The PDK used here is ASAP7 with modified .lib files: the timing, capacitance and power values were changed, while the .lef, .gds and wire RC files are unchanged. All results below are for the modified .lib, and differ from what the original PDK gives.

**src/rtl/dmem_arb_pkg.sv**
```systemverilog
// Shared types and constants for the data-memory arbiter slice.
package dmem_arb_pkg;

    typedef enum logic [1:0] {
        GNT_NONE = 2'd0,
        GNT_CPU  = 2'd1,
        GNT_DMA  = 2'd2
    } gnt_owner_e;

    localparam int         STARVE_CNT_W = 4;
    localparam logic [1:0] ALIGN_MASK   = 2'b11;

    function automatic logic is_misaligned(input logic [1:0] lsb);
        return (lsb & ALIGN_MASK) != 2'b00;
    endfunction

endpackage

```
**src/rtl/dmem_arbiter_if.sv**
```systemverilog
// One requester port of the data-memory arbiter: request, same-cycle grant, registered response.
interface dmem_arbiter_if #(
    parameter int ADDR_W = 32,
    parameter int DATA_W = 32
);
    logic              req;
    logic              write;
    logic [ADDR_W-1:0] addr;
    logic [DATA_W-1:0] wdata;
    logic              gnt;
    logic              stall;
    logic              rsp_valid;
    logic [DATA_W-1:0] rdata;

    modport master (
        output req, write, addr, wdata,
        input  gnt, stall, rsp_valid, rdata
    );

    modport slave (
        input  req, write, addr, wdata,
        output gnt, stall, rsp_valid, rdata
    );
endinterface

```
**src/rtl/dmem_arb_starve_ctr.sv**
```systemverilog
// Counts consecutive cycles the DMA port waits; raises force_dma once the limit is reached.
module dmem_arb_starve_ctr
    import dmem_arb_pkg::*;
#(
    parameter int STARVE_LIMIT = 4
) (
    input  logic clk,
    input  logic reset,
    input  logic dma_req,
    input  logic dma_gnt,
    output logic force_dma
);
    localparam logic [STARVE_CNT_W-1:0] LIMIT = STARVE_CNT_W'(STARVE_LIMIT);

    logic [STARVE_CNT_W-1:0] cnt;

    always_ff @(posedge clk) begin
        if (reset) begin
            cnt <= '0;
        end else if (dma_gnt) begin
            cnt <= '0;
        end else if (dma_req) begin
            if (cnt != LIMIT) begin
                cnt <= cnt + 1'b1;
            end
        end else begin
            cnt <= '0;
        end
    end

    assign force_dma = (cnt == LIMIT);

endmodule

```
**src/rtl/dmem_arbiter.sv**
```systemverilog
// Single-port data-memory arbiter: CPU fixed priority, DMA anti-starvation slot, registered responses.
// Optional misalignment check enabled by defining DMEM_ALIGN_CHECK_EN.
module dmem_arbiter
    import dmem_arb_pkg::*;
#(
    parameter int ADDR_W       = 32,
    parameter int DATA_W       = 32,
    parameter int STARVE_LIMIT = 4
) (
    input  logic              clk,
    input  logic              reset,
    dmem_arbiter_if.slave     cpu,
    dmem_arbiter_if.slave     dma,
    output logic              rsp_err,
    output logic              mem_write,
    output logic [ADDR_W-1:0] mem_address,
    output logic [DATA_W-1:0] mem_write_data,
    input  logic [DATA_W-1:0] mem_read_data
);
    gnt_owner_e        owner;
    logic              force_dma;
    logic              sel_write;
    logic              misaligned;
    logic [DATA_W-1:0] load_data;

    dmem_arb_starve_ctr #(
        .STARVE_LIMIT (STARVE_LIMIT)
    ) u_starve (
        .clk       (clk),
        .reset     (reset),
        .dma_req   (dma.req),
        .dma_gnt   (dma.gnt),
        .force_dma (force_dma)
    );

    // Grants are held off during reset so no access can reach memory in that cycle.
    always_comb begin
        owner = GNT_NONE;
        if (!reset) begin
            if (force_dma && dma.req) begin
                owner = GNT_DMA;
            end else if (cpu.req) begin
                owner = GNT_CPU;
            end else if (dma.req) begin
                owner = GNT_DMA;
            end
        end
    end

    assign cpu.gnt   = (owner == GNT_CPU);
    assign dma.gnt   = (owner == GNT_DMA);
    assign cpu.stall = cpu.req & ~cpu.gnt;
    assign dma.stall = dma.req & ~dma.gnt;

    always_comb begin
        sel_write      = 1'b0;
        mem_address    = '0;
        mem_write_data = '0;
        case (owner)
            GNT_CPU: begin
                sel_write      = cpu.write;
                mem_address    = cpu.addr;
                mem_write_data = cpu.wdata;
            end
            GNT_DMA: begin
                sel_write      = dma.write;
                mem_address    = dma.addr;
                mem_write_data = dma.wdata;
            end
            default: ;
        endcase
    end

`ifdef DMEM_ALIGN_CHECK_EN
    assign misaligned = (owner != GNT_NONE) && is_misaligned(mem_address[1:0]);

    always_ff @(posedge clk) begin
        if (reset) begin
            rsp_err <= 1'b0;
        end else begin
            rsp_err <= misaligned;
        end
    end
`else
    assign misaligned = 1'b0;
    assign rsp_err    = 1'b0;
`endif

    assign mem_write = sel_write & ~misaligned;
    assign load_data = (sel_write || misaligned) ? '0 : mem_read_data;

    // rdata holds its last value between responses; only meaningful with rsp_valid.
    always_ff @(posedge clk) begin
        if (reset) begin
            cpu.rsp_valid <= 1'b0;
            dma.rsp_valid <= 1'b0;
            cpu.rdata     <= '0;
            dma.rdata     <= '0;
        end else begin
            cpu.rsp_valid <= cpu.gnt;
            dma.rsp_valid <= dma.gnt;
            if (cpu.gnt) begin
                cpu.rdata <= load_data;
            end
            if (dma.gnt) begin
                dma.rdata <= load_data;
            end
        end
    end

endmodule

```
**src/flat_wrapper.sv**
```systemverilog
// flat-port wrapper written by rule: the top's interface ports become plain ports
module dmem_arbiter_flat import dmem_arb_pkg::*;
#(
    parameter int ADDR_W       = 32,
    parameter int DATA_W       = 32,
    parameter int STARVE_LIMIT = 4
)
  (clk, reset, rsp_err, mem_write, mem_address, mem_write_data, mem_read_data, cpu_req, cpu_write, cpu_addr, cpu_wdata, cpu_gnt, cpu_stall, cpu_rsp_valid, cpu_rdata, dma_req, dma_write, dma_addr, dma_wdata, dma_gnt, dma_stall, dma_rsp_valid, dma_rdata);
  dmem_arbiter_if #(.ADDR_W(ADDR_W), .DATA_W(DATA_W)) cpu_i ();
  dmem_arbiter_if #(.ADDR_W(ADDR_W), .DATA_W(DATA_W)) dma_i ();
  input  logic clk;
  input  logic reset;
  output logic rsp_err;
  output logic mem_write;
  output logic [ADDR_W-1:0] mem_address;
  output logic [DATA_W-1:0] mem_write_data;
  input  logic [DATA_W-1:0] mem_read_data;
  input wire logic [$bits(cpu_i.req)-1:0] cpu_req;
  input wire logic [$bits(cpu_i.write)-1:0] cpu_write;
  input wire logic [$bits(cpu_i.addr)-1:0] cpu_addr;
  input wire logic [$bits(cpu_i.wdata)-1:0] cpu_wdata;
  output wire logic [$bits(cpu_i.gnt)-1:0] cpu_gnt;
  output wire logic [$bits(cpu_i.stall)-1:0] cpu_stall;
  output wire logic [$bits(cpu_i.rsp_valid)-1:0] cpu_rsp_valid;
  output wire logic [$bits(cpu_i.rdata)-1:0] cpu_rdata;
  input wire logic [$bits(dma_i.req)-1:0] dma_req;
  input wire logic [$bits(dma_i.write)-1:0] dma_write;
  input wire logic [$bits(dma_i.addr)-1:0] dma_addr;
  input wire logic [$bits(dma_i.wdata)-1:0] dma_wdata;
  output wire logic [$bits(dma_i.gnt)-1:0] dma_gnt;
  output wire logic [$bits(dma_i.stall)-1:0] dma_stall;
  output wire logic [$bits(dma_i.rsp_valid)-1:0] dma_rsp_valid;
  output wire logic [$bits(dma_i.rdata)-1:0] dma_rdata;
  assign cpu_i.req = cpu_req;
  assign cpu_i.write = cpu_write;
  assign cpu_i.addr = cpu_addr;
  assign cpu_i.wdata = cpu_wdata;
  assign cpu_gnt = cpu_i.gnt;
  assign cpu_stall = cpu_i.stall;
  assign cpu_rsp_valid = cpu_i.rsp_valid;
  assign cpu_rdata = cpu_i.rdata;
  assign dma_i.req = dma_req;
  assign dma_i.write = dma_write;
  assign dma_i.addr = dma_addr;
  assign dma_i.wdata = dma_wdata;
  assign dma_gnt = dma_i.gnt;
  assign dma_stall = dma_i.stall;
  assign dma_rsp_valid = dma_i.rsp_valid;
  assign dma_rdata = dma_i.rdata;
  dmem_arbiter #(.ADDR_W(ADDR_W), .DATA_W(DATA_W), .STARVE_LIMIT(STARVE_LIMIT)) u_core (.clk(clk), .reset(reset), .cpu(cpu_i), .dma(dma_i), .rsp_err(rsp_err), .mem_write(mem_write), .mem_address(mem_address), .mem_write_data(mem_write_data), .mem_read_data(mem_read_data));
endmodule
```
**config.mk**
```make
export PLATFORM = asap7
export DESIGN_NAME = dmem_arbiter_flat
export DESIGN_NICKNAME = d
export VERILOG_FILES = /design/src/rtl/dmem_arb_pkg.sv /design/src/rtl/dmem_arbiter_if.sv /design/src/rtl/dmem_arb_starve_ctr.sv /design/src/rtl/dmem_arbiter.sv /design/src/flat_wrapper.sv
export SDC_FILE = /design/constraint.sdc
export NUM_CORES = 1
export LEC_CHECK = 0
export BUFFER_PORTS_ARGS = -buffer_cell BUFx2_ASAP7_75t_R
export CORE_MARGIN = 3
export CORE_UTILIZATION = 37
export CORNER = WC
export DETAILED_ROUTE_END_ITERATION = 10
export PLACE_DENSITY = 0.9
export SKIP_LAST_GASP = 1
export SYNTH_ARGS = -nofsm -noshare
export SYNTH_HDL_FRONTEND = slang
export SYNTH_SLANG_ARGS = --single-unit
export WC_NLDM_LIB_FILES = /design/modified/asap7sc7p5t_AO_RVT_SS_nldm_211120.lib /design/modified/asap7sc7p5t_INVBUF_RVT_SS_nldm_220122.lib /design/modified/asap7sc7p5t_OA_RVT_SS_nldm_211120.lib /design/modified/asap7sc7p5t_SIMPLE_RVT_SS_nldm_211120.lib /design/modified/asap7sc7p5t_SEQ_RVT_SS_nldm_220123.lib
```
**constraint.sdc**
```tcl
# times in ps, capacitances in fF
create_clock -name clk -period 200 [get_ports clk]
set_input_delay 0 -clock clk [delete_from_list [all_inputs] [get_ports clk]]
set_output_delay 0 -clock clk [all_outputs]
set_load 0.5 [all_outputs]
```
**asap7_excerpts/config.mk**
```make
# Excerpt of asap7/config.mk
# The design's config.mk overrides what is set with ?=.
export DONT_USE_CELLS          = *x1p*_ASAP7* *xp*_ASAP7*
export DONT_USE_CELLS          += SDF* ICG*
export PLACE_DENSITY ?= 0.60
export MIN_ROUTING_LAYER       ?= M2
export MIN_CLK_ROUTING_LAYER   ?= M4
export MAX_ROUTING_LAYER       ?= M7
```
**asap7_excerpts/tech.lef**
```lef
# Excerpt of asap7/lef/asap7_tech_1x_201209.lef
LAYER M1
  TYPE ROUTING ;
  DIRECTION VERTICAL ;
  PITCH 0.036 ;
  WIDTH 0.018 ;
END M1
LAYER M2
  TYPE ROUTING ;
  DIRECTION HORIZONTAL ;
  WIDTH 0.018 ;
  PITCH 0.045 0.036 ;
END M2
LAYER M3
  TYPE ROUTING ;
  DIRECTION VERTICAL ;
  PITCH 0.036 ;
  WIDTH 0.018 ;
END M3
LAYER M4
  TYPE ROUTING ;
  DIRECTION HORIZONTAL ;
  PITCH 0.048 ;
  WIDTH 0.024 ;
END M4
LAYER M5
  TYPE ROUTING ;
  DIRECTION VERTICAL ;
  PITCH 0.048 ;
  WIDTH 0.024 ;
END M5
LAYER M6
  TYPE ROUTING ;
  DIRECTION HORIZONTAL ;
  PITCH 0.064 ;
  WIDTH 0.032 ;
END M6
LAYER M7
  TYPE ROUTING ;
  DIRECTION VERTICAL ;
  PITCH 0.064 ;
  WIDTH 0.032 ;
  TYPE ROUTING ;
  DIRECTION VERTICAL ;
END M7
# Excerpt of asap7/lef/asap7sc7p5t_28_R_1x_220121a.lef
SITE asap7sc7p5t
  CLASS CORE ;
  SIZE 0.054 BY 0.270 ;
END asap7sc7p5t
```
**asap7_excerpts/setRC.tcl**
```tcl
# Excerpt of asap7/setRC.tcl
# Resistance in kohm and capacitance in fF, per um of wire. Final timing uses extracted values instead.
set_layer_rc -layer M2 -resistance 4.62311E-02 -capacitance 1.84542E-01
set_layer_rc -layer M3 -resistance 3.63251E-02 -capacitance 1.53955E-01
set_layer_rc -layer M4 -resistance 2.03083E-02 -capacitance 1.89434E-01
set_layer_rc -layer M5 -resistance 1.93005E-02 -capacitance 1.71593E-01
set_layer_rc -layer M6 -resistance 1.18619E-02 -capacitance 1.76146E-01
set_layer_rc -layer M7 -resistance 1.25311E-02 -capacitance 1.47030E-01
set_wire_rc -signal -resistance 3.23151E-02 -capacitance 1.73323E-01
set_wire_rc -clock -resistance 5.13971E-02 -capacitance 1.44549E-01
```
**asap7_excerpts/modified/cells.lib**
```liberty
/* modified .lib: these are not the original PDK's values */
/* An excerpt, not the whole library; the values are the modified ones that the flow read. Cells:
   for some kinds of gate, the type with the most total area after synthesis. Some cells of the
   worst setup path after layout are included. Some of that path's arcs have their delay table, with
   only the index points near the path's slews and loads. Of an arc's conditions, only those that
   set its delay on the path are kept. The other tables are samples, cut to their first index
   points. Units and nominal conditions, the same in each file, are given once. Everything else is
   left out. */
/* /design/modified/asap7sc7p5t_AO_RVT_SS_nldm_211120.lib (modified) */
library (asap7sc7p5t_AO_RVT_SS_nldm_211120) {
  delay_model : table_lookup;
  capacitive_load_unit (1,ff);
  leakage_power_unit : "1pW";
  time_unit : "1ps";
  voltage_unit : "1V";
  input_threshold_pct_fall : 50;
  input_threshold_pct_rise : 50;
  nom_voltage : 0.63;
  output_threshold_pct_fall : 50;
  output_threshold_pct_rise : 50;
  slew_lower_threshold_pct_fall : 10;
  slew_lower_threshold_pct_rise : 10;
  slew_upper_threshold_pct_fall : 90;
  slew_upper_threshold_pct_rise : 90;
  lu_table_template (delay_template_7x7_x1) {
    variable_1 : input_net_transition;
    variable_2 : total_output_net_capacitance;
  }
  power_lut_template (power_template_7x7_x1) {
    variable_1 : input_transition_time;
    variable_2 : total_output_net_capacitance;
  }
  cell (AO22x1_ASAP7_75t_R) {
    area : 0.13122;
    leakage_power () {
      value : 996.679;
    }
    pin (Y) {
      direction : output;
      function : "(A1 * A2) + (B1 * B2)";
      internal_power () {
        related_pin : "B2";
        when : "(!A1 * !A2 * B1)";
        rise_power (power_template_7x7_x1) {
          index_1 ("5, 10");
          index_2 ("0.72, 1.44");
          values ( \
            "0.0815243, 0.0845654", \
            "0.0799846, 0.0828394" \
          );
        }
      }
    }
    pin (A1) {
      direction : input;
      capacitance : 0.36826;
      rise_capacitance : 0.36826;
      fall_capacitance : 0.366778;
    }
    pin (A2) {
      direction : input;
      capacitance : 0.40352;
      rise_capacitance : 0.401002;
      fall_capacitance : 0.40352;
    }
    pin (B1) {
      direction : input;
      capacitance : 0.391999;
      rise_capacitance : 0.391999;
      fall_capacitance : 0.386928;
    }
    pin (B2) {
      direction : input;
      capacitance : 0.419104;
      rise_capacitance : 0.419104;
      fall_capacitance : 0.41891;
    }
  }
  cell (AO22x2_ASAP7_75t_R) {
    area : 0.1458;
    pin (Y) {
      direction : output;
      function : "(A1 * A2) + (B1 * B2)";
      timing () {
        related_pin : "A2";
        timing_sense : positive_unate;
        timing_type : combinational;
        when : "(A1 * !B1 * B2)";
        cell_fall (delay_template_7x7_x1) {
          index_1 ("5, 10, 20, 40");
          index_2 ("1.44, 2.88");
          values ( \
            "21.5345, 24.4896", \
            "22.2922, 25.2416", \
            "23.6205, 26.5782", \
            "26.2841, 29.2302" \
          );
        }
      }
    }
    pin (A1) {
      direction : input;
      capacitance : 0.499084;
      rise_capacitance : 0.499084;
      fall_capacitance : 0.497469;
    }
    pin (A2) {
      direction : input;
      capacitance : 0.547795;
      rise_capacitance : 0.543982;
      fall_capacitance : 0.547795;
    }
    pin (B1) {
      direction : input;
      capacitance : 0.534576;
      rise_capacitance : 0.534576;
      fall_capacitance : 0.527877;
    }
    pin (B2) {
      direction : input;
      capacitance : 0.576122;
      rise_capacitance : 0.576122;
      fall_capacitance : 0.575826;
    }
  }
}
/* /design/modified/asap7sc7p5t_INVBUF_RVT_SS_nldm_220122.lib (modified) */
library (asap7sc7p5t_INVBUF_RVT_SS_nldm_211120) {
  lu_table_template (delay_template_7x7_x1) {
    variable_1 : input_net_transition;
    variable_2 : total_output_net_capacitance;
  }
  power_lut_template (power_template_7x7_x1) {
    variable_1 : input_transition_time;
    variable_2 : total_output_net_capacitance;
  }
  cell (BUFx2_ASAP7_75t_R) {
    area : 0.0729;
    leakage_power () {
      value : 1640.73;
    }
    pin (Y) {
      direction : output;
      function : "A";
    }
    pin (A) {
      direction : input;
      capacitance : 0.41533;
      rise_capacitance : 0.41533;
      fall_capacitance : 0.415227;
    }
  }
  cell (BUFx6f_ASAP7_75t_R) {
    area : 0.1458;
    pin (Y) {
      direction : output;
      function : "A";
      timing () {
        related_pin : "A";
        timing_sense : positive_unate;
        timing_type : combinational;
        cell_fall (delay_template_7x7_x1) {
          index_1 ("20, 40");
          index_2 ("2.88, 5.76");
          values ( \
            "21.8942, 24.4663", \
            "27.1235, 29.7131" \
          );
        }
      }
    }
    pin (A) {
      direction : input;
      capacitance : 0.917777;
      rise_capacitance : 0.917777;
      fall_capacitance : 0.916776;
    }
  }
  cell (INVx1_ASAP7_75t_R) {
    area : 0.04374;
    leakage_power () {
      value : 784.945;
    }
    pin (Y) {
      direction : output;
      function : "!A";
      timing () {
        related_pin : "A";
        timing_sense : negative_unate;
        timing_type : combinational;
        cell_rise (delay_template_7x7_x1) {
          index_1 ("5, 10");
          index_2 ("0.72, 1.44");
          values ( \
            "5.86226, 8.62775", \
            "6.90625, 9.69081" \
          );
        }
      }
      internal_power () {
        related_pin : "A";
        rise_power (power_template_7x7_x1) {
          index_1 ("5, 10, 20");
          index_2 ("0.72, 1.44");
          values ( \
            "0.0565683, 0.0574415", \
            "0.0549512, 0.0561959", \
            "0.0530983, 0.0539589" \
          );
        }
      }
    }
    pin (A) {
      direction : input;
      capacitance : 0.416712;
      rise_capacitance : 0.416712;
      fall_capacitance : 0.416241;
    }
  }
}
/* /design/modified/asap7sc7p5t_OA_RVT_SS_nldm_211120.lib (modified) */
library (asap7sc7p5t_OA_RVT_SS_nldm_211120) {
  lu_table_template (delay_template_7x7_x1) {
    variable_1 : input_net_transition;
    variable_2 : total_output_net_capacitance;
  }
  cell (OA31x2_ASAP7_75t_R) {
    area : 0.2187;
    leakage_power () {
      value : 1674.38;
    }
    pin (Y) {
      direction : output;
      function : "(A1 * B1) + (A2 * B1) + (A3 * B1)";
      timing () {
        related_pin : "A2";
        timing_sense : positive_unate;
        timing_type : combinational;
        cell_rise (delay_template_7x7_x1) {
          index_1 ("20, 40");
          index_2 ("1.44, 2.88, 5.76, 11.52");
          values ( \
            "30.5367, 35.0766, 42.7932, 56.8501", \
            "35.5909, 40.1181, 47.7351, 61.7938" \
          );
        }
      }
    }
    pin (A1) {
      direction : input;
      capacitance : 0.706189;
      rise_capacitance : 0.697631;
      fall_capacitance : 0.706189;
    }
    pin (A2) {
      direction : input;
      capacitance : 0.709852;
      rise_capacitance : 0.703277;
      fall_capacitance : 0.709852;
    }
    pin (A3) {
      direction : input;
      capacitance : 0.863517;
      rise_capacitance : 0.863517;
      fall_capacitance : 0.860817;
    }
    pin (B1) {
      direction : input;
      capacitance : 0.400896;
      rise_capacitance : 0.400896;
      fall_capacitance : 0.395993;
    }
  }
}
/* /design/modified/asap7sc7p5t_SIMPLE_RVT_SS_nldm_211120.lib (modified) */
library (asap7sc7p5t_SIMPLE_RVT_SS_nldm_211120) {
  lu_table_template (delay_template_7x7_x1) {
    variable_1 : input_net_transition;
    variable_2 : total_output_net_capacitance;
  }
  cell (AND3x1_ASAP7_75t_R) {
    area : 0.08748;
    leakage_power () {
      value : 1869.67;
    }
    pin (Y) {
      direction : output;
      function : "(A * B * C)";
      timing () {
        related_pin : "A";
        timing_sense : positive_unate;
        timing_type : combinational;
        cell_rise (delay_template_7x7_x1) {
          index_1 ("5, 10");
          index_2 ("0.72, 1.44, 2.88");
          values ( \
            "19.4178, 22.9502, 29.0783", \
            "20.1508, 23.6623, 29.808" \
          );
        }
      }
    }
    pin (A) {
      direction : input;
      capacitance : 0.543181;
      rise_capacitance : 0.541576;
      fall_capacitance : 0.543181;
    }
    pin (B) {
      direction : input;
      capacitance : 0.506022;
      rise_capacitance : 0.506022;
      fall_capacitance : 0.496964;
    }
    pin (C) {
      direction : input;
      capacitance : 0.50524;
      rise_capacitance : 0.50524;
      fall_capacitance : 0.494432;
    }
  }
  cell (NAND2x1_ASAP7_75t_R) {
    area : 0.08748;
    leakage_power () {
      value : 673.134;
    }
    pin (Y) {
      direction : output;
      function : "(!A) + (!B)";
    }
    pin (A) {
      direction : input;
      capacitance : 0.980393;
      rise_capacitance : 0.980393;
      fall_capacitance : 0.945965;
    }
    pin (B) {
      direction : input;
      capacitance : 0.979911;
      rise_capacitance : 0.979813;
      fall_capacitance : 0.979911;
    }
  }
  cell (NAND2x2_ASAP7_75t_R) {
    area : 0.1458;
    pin (Y) {
      direction : output;
      function : "(!A) + (!B)";
      timing () {
        related_pin : "A";
        timing_sense : negative_unate;
        timing_type : combinational;
        cell_rise (delay_template_7x7_x1) {
          index_1 ("10, 20, 40, 80");
          index_2 ("1.44, 2.88");
          values ( \
            "15.415, 19.912", \
            "18.7462, 23.1974", \
            "25.027, 30.1593", \
            "33.6249, 40.6915" \
          );
        }
      }
    }
    pin (A) {
      direction : input;
      capacitance : 1.89869;
      rise_capacitance : 1.89869;
      fall_capacitance : 1.83415;
    }
    pin (B) {
      direction : input;
      capacitance : 2.02561;
      rise_capacitance : 2.02561;
      fall_capacitance : 2.02316;
    }
  }
  cell (NOR3x1_ASAP7_75t_R) {
    area : 0.16038;
    leakage_power () {
      value : 1317.02;
    }
    pin (Y) {
      direction : output;
      function : "(!A * !B * !C)";
    }
    pin (A) {
      direction : input;
      capacitance : 1.29848;
      rise_capacitance : 1.29848;
      fall_capacitance : 1.29355;
    }
    pin (B) {
      direction : input;
      capacitance : 1.25869;
      rise_capacitance : 1.22095;
      fall_capacitance : 1.25869;
    }
    pin (C) {
      direction : input;
      capacitance : 1.21131;
      rise_capacitance : 1.16618;
      fall_capacitance : 1.21131;
    }
  }
  cell (NOR3x2_ASAP7_75t_R) {
    area : 0.2916;
    pin (Y) {
      direction : output;
      function : "(!A * !B * !C)";
      timing () {
        related_pin : "B";
        timing_sense : negative_unate;
        timing_type : combinational;
        cell_fall (delay_template_7x7_x1) {
          index_1 ("20, 40");
          index_2 ("2.88, 5.76, 11.52");
          values ( \
            "16.7118, 21.8873, 32.0322", \
            "21.9717, 27.3244, 37.4661" \
          );
        }
      }
    }
    pin (A) {
      direction : input;
      capacitance : 2.62861;
      rise_capacitance : 2.62861;
      fall_capacitance : 2.62044;
    }
    pin (B) {
      direction : input;
      capacitance : 2.55863;
      rise_capacitance : 2.48956;
      fall_capacitance : 2.55863;
    }
    pin (C) {
      direction : input;
      capacitance : 2.35222;
      rise_capacitance : 2.26225;
      fall_capacitance : 2.35222;
    }
  }
  cell (OR3x1_ASAP7_75t_R) {
    area : 0.08748;
    leakage_power () {
      value : 1454.11;
    }
    pin (Y) {
      direction : output;
      function : "(A) + (B) + (C)";
      timing () {
        related_pin : "A";
        timing_sense : positive_unate;
        timing_type : combinational;
        cell_rise (delay_template_7x7_x1) {
          index_1 ("5, 10, 20");
          index_2 ("0.72, 1.44, 2.88");
          values ( \
            "15.5931, 19.5434, 27.113", \
            "17.0068, 20.9765, 28.5817", \
            "19.8259, 23.7746, 31.2934" \
          );
        }
      }
    }
    pin (A) {
      direction : input;
      capacitance : 0.565654;
      rise_capacitance : 0.565654;
      fall_capacitance : 0.564892;
    }
    pin (B) {
      direction : input;
      capacitance : 0.52623;
      rise_capacitance : 0.519438;
      fall_capacitance : 0.52623;
    }
    pin (C) {
      direction : input;
      capacitance : 0.526767;
      rise_capacitance : 0.517565;
      fall_capacitance : 0.526767;
    }
  }
  cell (TIELOx1_ASAP7_75t_R) {
    area : 0.04374;
    leakage_power () {
      value : 2.37747;
    }
    pin (L) {
      direction : output;
      function : "0";
    }
  }
  cell (XOR2x2_ASAP7_75t_R) {
    area : 0.16038;
    leakage_power () {
      value : 2896.55;
    }
    pin (Y) {
      direction : output;
      function : "(A * !B) + (!A * B)";
      timing () {
        related_pin : "A";
        timing_sense : positive_unate;
        timing_type : combinational;
        when : "!B";
        cell_rise (delay_template_7x7_x1) {
          index_1 ("5, 10, 20");
          index_2 ("1.44, 2.88, 5.76");
          values ( \
            "18.79, 22.2631, 28.2471", \
            "19.6186, 23.0842, 29.064", \
            "21.0458, 24.5113, 30.4815" \
          );
        }
      }
    }
    pin (A) {
      direction : input;
      capacitance : 0.754057;
      rise_capacitance : 0.697321;
      fall_capacitance : 0.754057;
    }
    pin (B) {
      direction : input;
      capacitance : 0.802029;
      rise_capacitance : 0.802029;
      fall_capacitance : 0.794905;
    }
  }
}
/* /design/modified/asap7sc7p5t_SEQ_RVT_SS_nldm_220123.lib (modified) */
library (asap7sc7p5t_SEQ_RVT_SS_nldm_220123) {
  lu_table_template (delay_template_7x7) {
    variable_1 : input_net_transition;
    variable_2 : total_output_net_capacitance;
  }
  power_lut_template (passive_power_template_7x1) {
    variable_1 : input_transition_time;
  }
  cell (DFFHQNx1_ASAP7_75t_R) {
    area : 0.2916;
    leakage_power () {
      value : 3588.99;
    }
    pin (QN) {
      direction : output;
      function : "IQN";
      timing () {
        related_pin : "CLK";
        timing_sense : non_unate;
        timing_type : rising_edge;
        cell_fall (delay_template_7x7) {
          index_1 ("10, 20, 40, 80");
          index_2 ("0.72, 1.44, 2.88, 5.76");
          values ( \
            "47.4067, 52.9703, 61.7412, 74.5013", \
            "49.8313, 55.3949, 64.1595, 76.9247", \
            "54.4084, 59.9694, 68.736, 81.5035", \
            "61.5368, 67.0918, 75.8547, 88.6209" \
          );
        }
      }
    }
    pin (CLK) {
      direction : input;
      capacitance : 0.428772;
      rise_capacitance : 0.428704;
      fall_capacitance : 0.428772;
      internal_power () {
        when : "(!D * !QN)";
        fall_power (passive_power_template_7x1) {
          index_1 ("5, 10, 20");
          values ( \
            "0.374581, 0.372835, 0.369435" \
          );
        }
      }
    }
    pin (D) {
      direction : input;
      capacitance : 0.503737;
      rise_capacitance : 0.503737;
      fall_capacitance : 0.497911;
    }
    ff (IQN,IQNN) {
      clocked_on : "CLK";
      next_state : "!D";
    }
  }
}
```
Results with the modified .lib:
# Word-level counts from Yosys, hierarchy flattened
# Index checks and enable logic that the tools add are counted.
# word_totals
regBits	70
inputBits	166
out_inout_bits	136
# op_classes
n_addsub	1
muxes	8
n_bitwise	5
eq_ne	4
reduce_logical	2
# op_table
operator	n
$pmux W32 S2	2
$mux W32	1
$mux W2	4
$add A4 B1 Y4 const B	1
$eq A4 B3 Y1 const B	1
$ne A4 B3 Y1 const B	1
$not A1 Y1	3
$reduce_or A3 Y1	1
$and A1 B1 Y1	2
$eq A2 B1 Y1 const B	1
$eq A2 B2 Y1 const B	1
$pmux W1 S2	1
$logic_and A1 B1 Y1	1

# Depth between registers and ports, before layout
# logic_depth
word_depth	7
depth_mapped	7
depth_no_buf	4

# Cells and area by module
# Synthesis repeated with hierarchy kept, for this count alone.
# unflattened
hier_cells	401
area_unflattened_um2	52.517
# by_module_without_submodules
mod	seq_area_each_um2	area_each_um2	cells_each	instances
dmem_arbiter	19.246	49.776	381	1
dmem_arb_starve_ctr	1.166	2.741	20	1

# Worst setup path before layout
# OpenSTA, ideal clock, no wires.
# synth_path
kind	flip-flop to flip-flop
startpoint	reg u_core.u_starve.cnt[0]
endpoint	reg u_core.dma.rdata[0] (netlist name)
arrival_time_ps	210.6
path_buffers	2
path_slack_ps	-29.0
setup_time_ps	18.4
stages_incl_launch_ff	7
period_less_slack_ps	229.0
path_cell_list	DFFHQNx1 > BUFx6f > NAND2x1 > OA31x2 > OA21x2 > BUFx2 > AO32x1
# synth_between
elab_chain_len	7
# synth_rtl
item	line_no	text
start, declared	dmem_arb_starve_ctr.sv:15	logic [STARVE_CNT_W-1:0] cnt;
start signal, assigned	dmem_arb_starve_ctr.sv:24	cnt <= cnt + 1'b1;
$eq A4 B3 Y1 *	dmem_arb_starve_ctr.sv:31	assign force_dma = (cnt == LIMIT);
$logic_and A1 B1 Y1 *	dmem_arbiter.sv:40	if (force_dma && dma.req) begin
$mux W2 *	dmem_arbiter.sv:40	
$mux W2 *	dmem_arbiter.sv:39	if (!reset) begin
$eq A2 B2 Y1 or $eq A2 B1 Y1 (tied branches)	dmem_arbiter.sv:51, dmem_arbiter.sv:59	
$pmux W1 S2	dmem_arbiter.sv:59	case (owner)
$mux W32	dmem_arbiter.sv:90	assign load_data = (sel_write || misaligned) ? '0 : mem_read_data;
# Mark *: on every way between the ends. The rest lies on a longest branch, timed or not.
# A chain may end at the register's enable or synchronous reset.

# Worst setup path in the final report
# layout_path
startpoint	reg u_core.u_starve.cnt[3]
endpoint	out mem_address[30]
# layout_between
elab_chain_len	6
# layout_rtl
item	line_no	text
$eq A4 B3 Y1 *	dmem_arb_starve_ctr.sv:31	
$logic_and A1 B1 Y1 *	dmem_arbiter.sv:40	
$mux W2 *	dmem_arbiter.sv:40	
$mux W2 *	dmem_arbiter.sv:39	
$eq A2 B2 Y1 or $eq A2 B1 Y1 (tied branches)	dmem_arbiter.sv:59	
$pmux W32 S2 *	dmem_arbiter.sv:59	
end, declared	flat_wrapper.sv:15	output logic [ADDR_W-1:0] mem_address;
# Marks and branches as above.

# The excerpt's cells in the synthesized netlist
# synth_cells_by_type
cell	n	area_um2
DFFHQNx1	70	20.412
AO22x1	57	7.480
INVx1	73	3.193
BUFx2	30	2.187
AO22x2	8	1.166
BUFx6f	4	0.583
NOR3x1	3	0.481
XOR2x2	2	0.321
NOR3x2	1	0.292
AND3x1	3	0.262
OA31x2	1	0.219
NAND2x1	1	0.087
OR3x1	1	0.087
TIELOx1	1	0.044
other types (8)	73	8.354
all cells	328	45.169

# Worst setup path after layout, arc by arc
# Loads are pin plus wire capacitance. Wire resistance can move a delay away from a plain table lookup.
# layout_launch
kind	flip-flop to output port
launch_clk_at_ps	66.5
# layout_path_arcs
cell	pins	edge_in_out	input_wire_delay_ps	input_transition_ps	fanout	load_fF	arc_delay_ps
DFFHQNx1	CLK to QN	rise to fall	0.0	27.5	2	2.71	64.7
NAND2x2	A to Y	fall to rise	0.3	36.1	1	0.84	21.7
OA31x2	A2 to Y	rise to rise	0.1	20.9	2	3.15	35.9
NOR3x2	B to Y	rise to fall	0.3	24.3	3	3.48	18.9
BUFx6f	A to Y	fall to fall	0.3	25.0	4	5.60	25.3
BUFx12f	A to Y	fall to fall	0.8	13.5	15	9.80	21.5
AO22x2	A2 to Y	fall to fall	2.2	15.0	1	0.75	21.5
BUFx2	A to Y	fall to fall	0.1	8.0	1	1.00	20.7
# layout_capture
arrival_time_ps	300.8
required_time_ps	200.0
path_slack_ps	-100.8

Results with the modified .lib:
==> out/qor.tcl <==
set qor(run_status) {finished, violations left}
set qor(failed_checks) {negative setup slack}
set qor(drive_gt1_frac) 0.644
set qor(setup-tns-final_ps) -9689
set qor(floorplan.die_area_um2) 291
set qor(cts-buffers-inserted) 9
set qor(clock_sinks) 70
set qor(vias_per_cell) 6.67
set qor(worstSkewPairLatency_ps) 66
set qor(synth.net_count) 494
set qor(grt_max_degree) 33
set qor(initialDrtViolationCount) 173
set qor(grt-ovfl-total) 0
set qor(setup_viol_count_final) 138
set qor(timing.max_cap.violations) 0
set qor(postSynthCellCount) 328
set qor(final_net_count) 922
set qor(routedWlPerCell_um) 2.98
set qor(critPathKind) {register to output pin}
set qor(maxClockFrequency_ghz) 3.32
set qor(worst_pin_slew_ps) 103
set qor(root_buffer) {BUFx4}
set qor(hold_viol) 0
set qor(path_clk_slew_ps) 28
set qor(cp.arrival_ps) 301
set qor(grt_setup_unrepaired) {true}
set qor(worst-endpoint-required_ps) 200
set qor(cts.path.max_buffers) 2
set qor(wirelength_m2_um) 611
set qor(timing.clock.skew_ps) 4.85
set qor(ant_nets) 0
set qor(finish.utilization) 0.704
set qor(path_max_fanout) 15
set qor(grt_use_total) 0.0978
set qor(clock_period_minus_final_worst_setup_slack_ps) 301
set qor(fin_worst_hold_slack_ps) 3.99
set qor(cts_tree) {built}
set qor(post-route-period-util) 1.50
set qor(grt_pass1_wl_mm) 3.41
set qor(routed-wl-m3_mm) 1.01
set qor(chipWidth_um) 17.0
set qor(ioPinCount) 302
set qor(synth_area_per_cell_um2) 0.138
set qor(via_count) 5607
set qor(m4WireLength_um) 618
set qor(area_share_of_the_leading_cell_type_in_the_synthesized_netlist) 0.452
set qor(number_of_standard_cell_rows_in_the_floorplan) 40
set qor(p_leak_uw) 1.04
set qor(detail_route.first_pass.iterations) 4
set qor(synth_area_um2) 45.2
set qor(insertedDiodeCount) 0
set qor(die_height_um) 17.0
set qor(crit_path_start_kind) {register}
set qor(fill_cells) 487
set qor(maxSlewViolCount) 0
set qor(synth_sequential_area_ratio) 0.452
set qor(power.ir.vdd_worst_mv) 6.12
set qor(drcViolationCount) 0
set qor(hpwlAfterDp_mm) 1.86
set qor(top_cell_type_by_total_area_after_synthesis) {DFFHQNx1}
set qor(synthesis.yosys.warnings) 1
set qor(io_buffer_count) 300
set qor(initial_utilization) 0.380
set qor(area_of_the_placeable_core_um2) 119
set qor(synth_area_leaders) {DFFHQNx1 45%, AO22x1 17%, AO32x1 17%}
set qor(grt_pass1_vias) 5419
set qor(syn_to_final_growth_pct) 85.3
set qor(post-place-ws_ps) -36.1
set qor(post_synth_num_cell_types) 22
set qor(h-tree-depth) 3
set qor(worst_slack_ps) -101
set qor(max-slew-margin-rel) 0.679
set qor(finalWeightedCongestion) 0.594
set qor(power.density_nw_per_um2) 9070
set qor(finalPower_uw) 759
set qor(min_path_type) {input port to register}
set qor(drt-total-wl_mm) 2.51
set qor(flops_latches_synth) 70
set qor(kind_of_capture_point_of_the_worst_setup_path) {output pin}
placed cells by master (no fill, tap or decap):
| master | n |
|---|---|
| OA21x2 | 2 |
| XOR2x2 | 2 |
| BUFx3 | 25 |
| AND4x1 | 1 |
| NOR3x2 | 2 |
| TIELOx1 | 1 |
| INVx6 | 1 |
| NOR2x1 | 2 |
| NAND2x2 | 1 |
| BUFx6f | 19 |
| AND5x2 | 1 |
| OAI21x1 | 1 |
| BUFx4f | 2 |
| BUFx4 | 11 |
| NOR3x1 | 2 |
| CKINVDCx5p33 | 1 |
| DFFHQNx1 | 70 |
| INVx1 | 73 |
| OR3x1 | 1 |
| AO22x2 | 12 |
| BUFx2 | 397 |
| AND3x1 | 3 |
| AO32x1 | 64 |
| BUFx12f | 11 |
| INVx2 | 1 |
| AO22x1 | 53 |
| OA31x2 | 1 |
| AND2x2 | 1 |
per-stage QoR:
step | instances | instance area [um2]
after CTS | 830 | 81.7
after floorplan | 328 | 46.0
final | 841 | 83.7
after detailed placement | 695 | 69.0
after global routing | 841 | 83.7
after global placement | 695 | 69.0
worst max-delay path, cell delays in order (launching register included):
cell and delay, ps:
DFFHQNx1 65, NAND2x2 22, OA31x2 36, NOR3x2 19, BUFx6f 25, BUFx12f 21, AO22x2 22, BUFx2 21
cells in the mapped netlist:
master / instances
AND2x2: 1
AND3x1: 3
AND4x1: 1
AND5x1: 1
AO22x1: 57
AO22x2: 8
AO32x1: 64
BUFx2: 30
BUFx3: 1
BUFx6f: 4
DFFHQNx1: 70
INVx1: 73
NAND2x1: 1
NOR2x1: 2
NOR3x1: 3
NOR3x2: 1
OA21x2: 2
OA31x2: 1
OAI21x1: 1
OR3x1: 1
TIELOx1: 1
XOR2x2: 2
registers in the layout, indices dropped and copies added (netlist names):
signal and flops:
u_core.dma.rdata 32, u_core.cpu.rsp_valid 1, u_core.u_starve.cnt 4, u_core.cpu.rdata 32, u_core.dma.rsp_valid 1
area by class of cell:
class | count | area (um2) | share of cell area
multi-input combinational | 149 | 19.1 | 0.228
clock inverter | 3 | 0.496 | 0.00592
clock buffer | 13 | 1.81 | 0.0216
inverter | 73 | 3.19 | 0.0381
timing repair buffer | 452 | 36.3 | 0.434
tie | 1 | 0.0437 | 0.000523
tap | 80 | 2.33 | 0.0279
sequential | 70 | 20.4 | 0.244
final timing paths:
path / from / endpoint / slack [ps] / cells past startpoint
worst max-delay path: u_core.u_starve.cnt[3] / mem_address[30] / -101 / 7
worst min-delay path: dma_write / u_core.dma.rdata[17] / 4 / 4
worst max register to register: u_core.u_starve.cnt[3] / u_core.dma.rdata[1] / -60 / 7
worst min register to register: u_core.dma.rdata[17] / u_core.dma.rdata[17] / 54 / 2
cells by family (layout without fill, tap and decap cells):
kind of cell / count (synthesis) / in the layout / synth area share
and+or+nand+nor: 14 / 14 / 0.0374
xor gates and xnor gates: 2 / 2 / 0.00710
AOI/OAI and AO/OA: 133 / 133 / 0.369
other: 1 / 1 / 0.000968
DFF: 70 / 70 / 0.452
buffers and inverters: 108 / 541 / 0.134
power by group:
part / internal [uW] / switching (uW) / leakage (uW)
clock network: 151 / 116 / 0.0344
logic: 132 / 72.8 / 0.796
registers: 283 / 2.60 / 0.208
what timing repair did:
action / CTS / global route
setup buffers: 7 / 10
pin swaps: 3 / 10
resized for setup: 32 / 33
hold buffers: 104 / 1
endpoints found under the hold margin: 70 / 1
endpoints found under the setup margin: 137 / 137
gates cloned: 9 / 3
per-layer routing:
metal	vias up	global-route usage	part of all wire
M6	0	0	0
M7	-	0	0
M2	2818	0.135	0.24
M1	2071	-	-
M5	0	0.0612	0.11
M3	568	0.172	0.40
M4	150	0.124	0.25
Note: power is estimated with default switching activity, not from simulation.
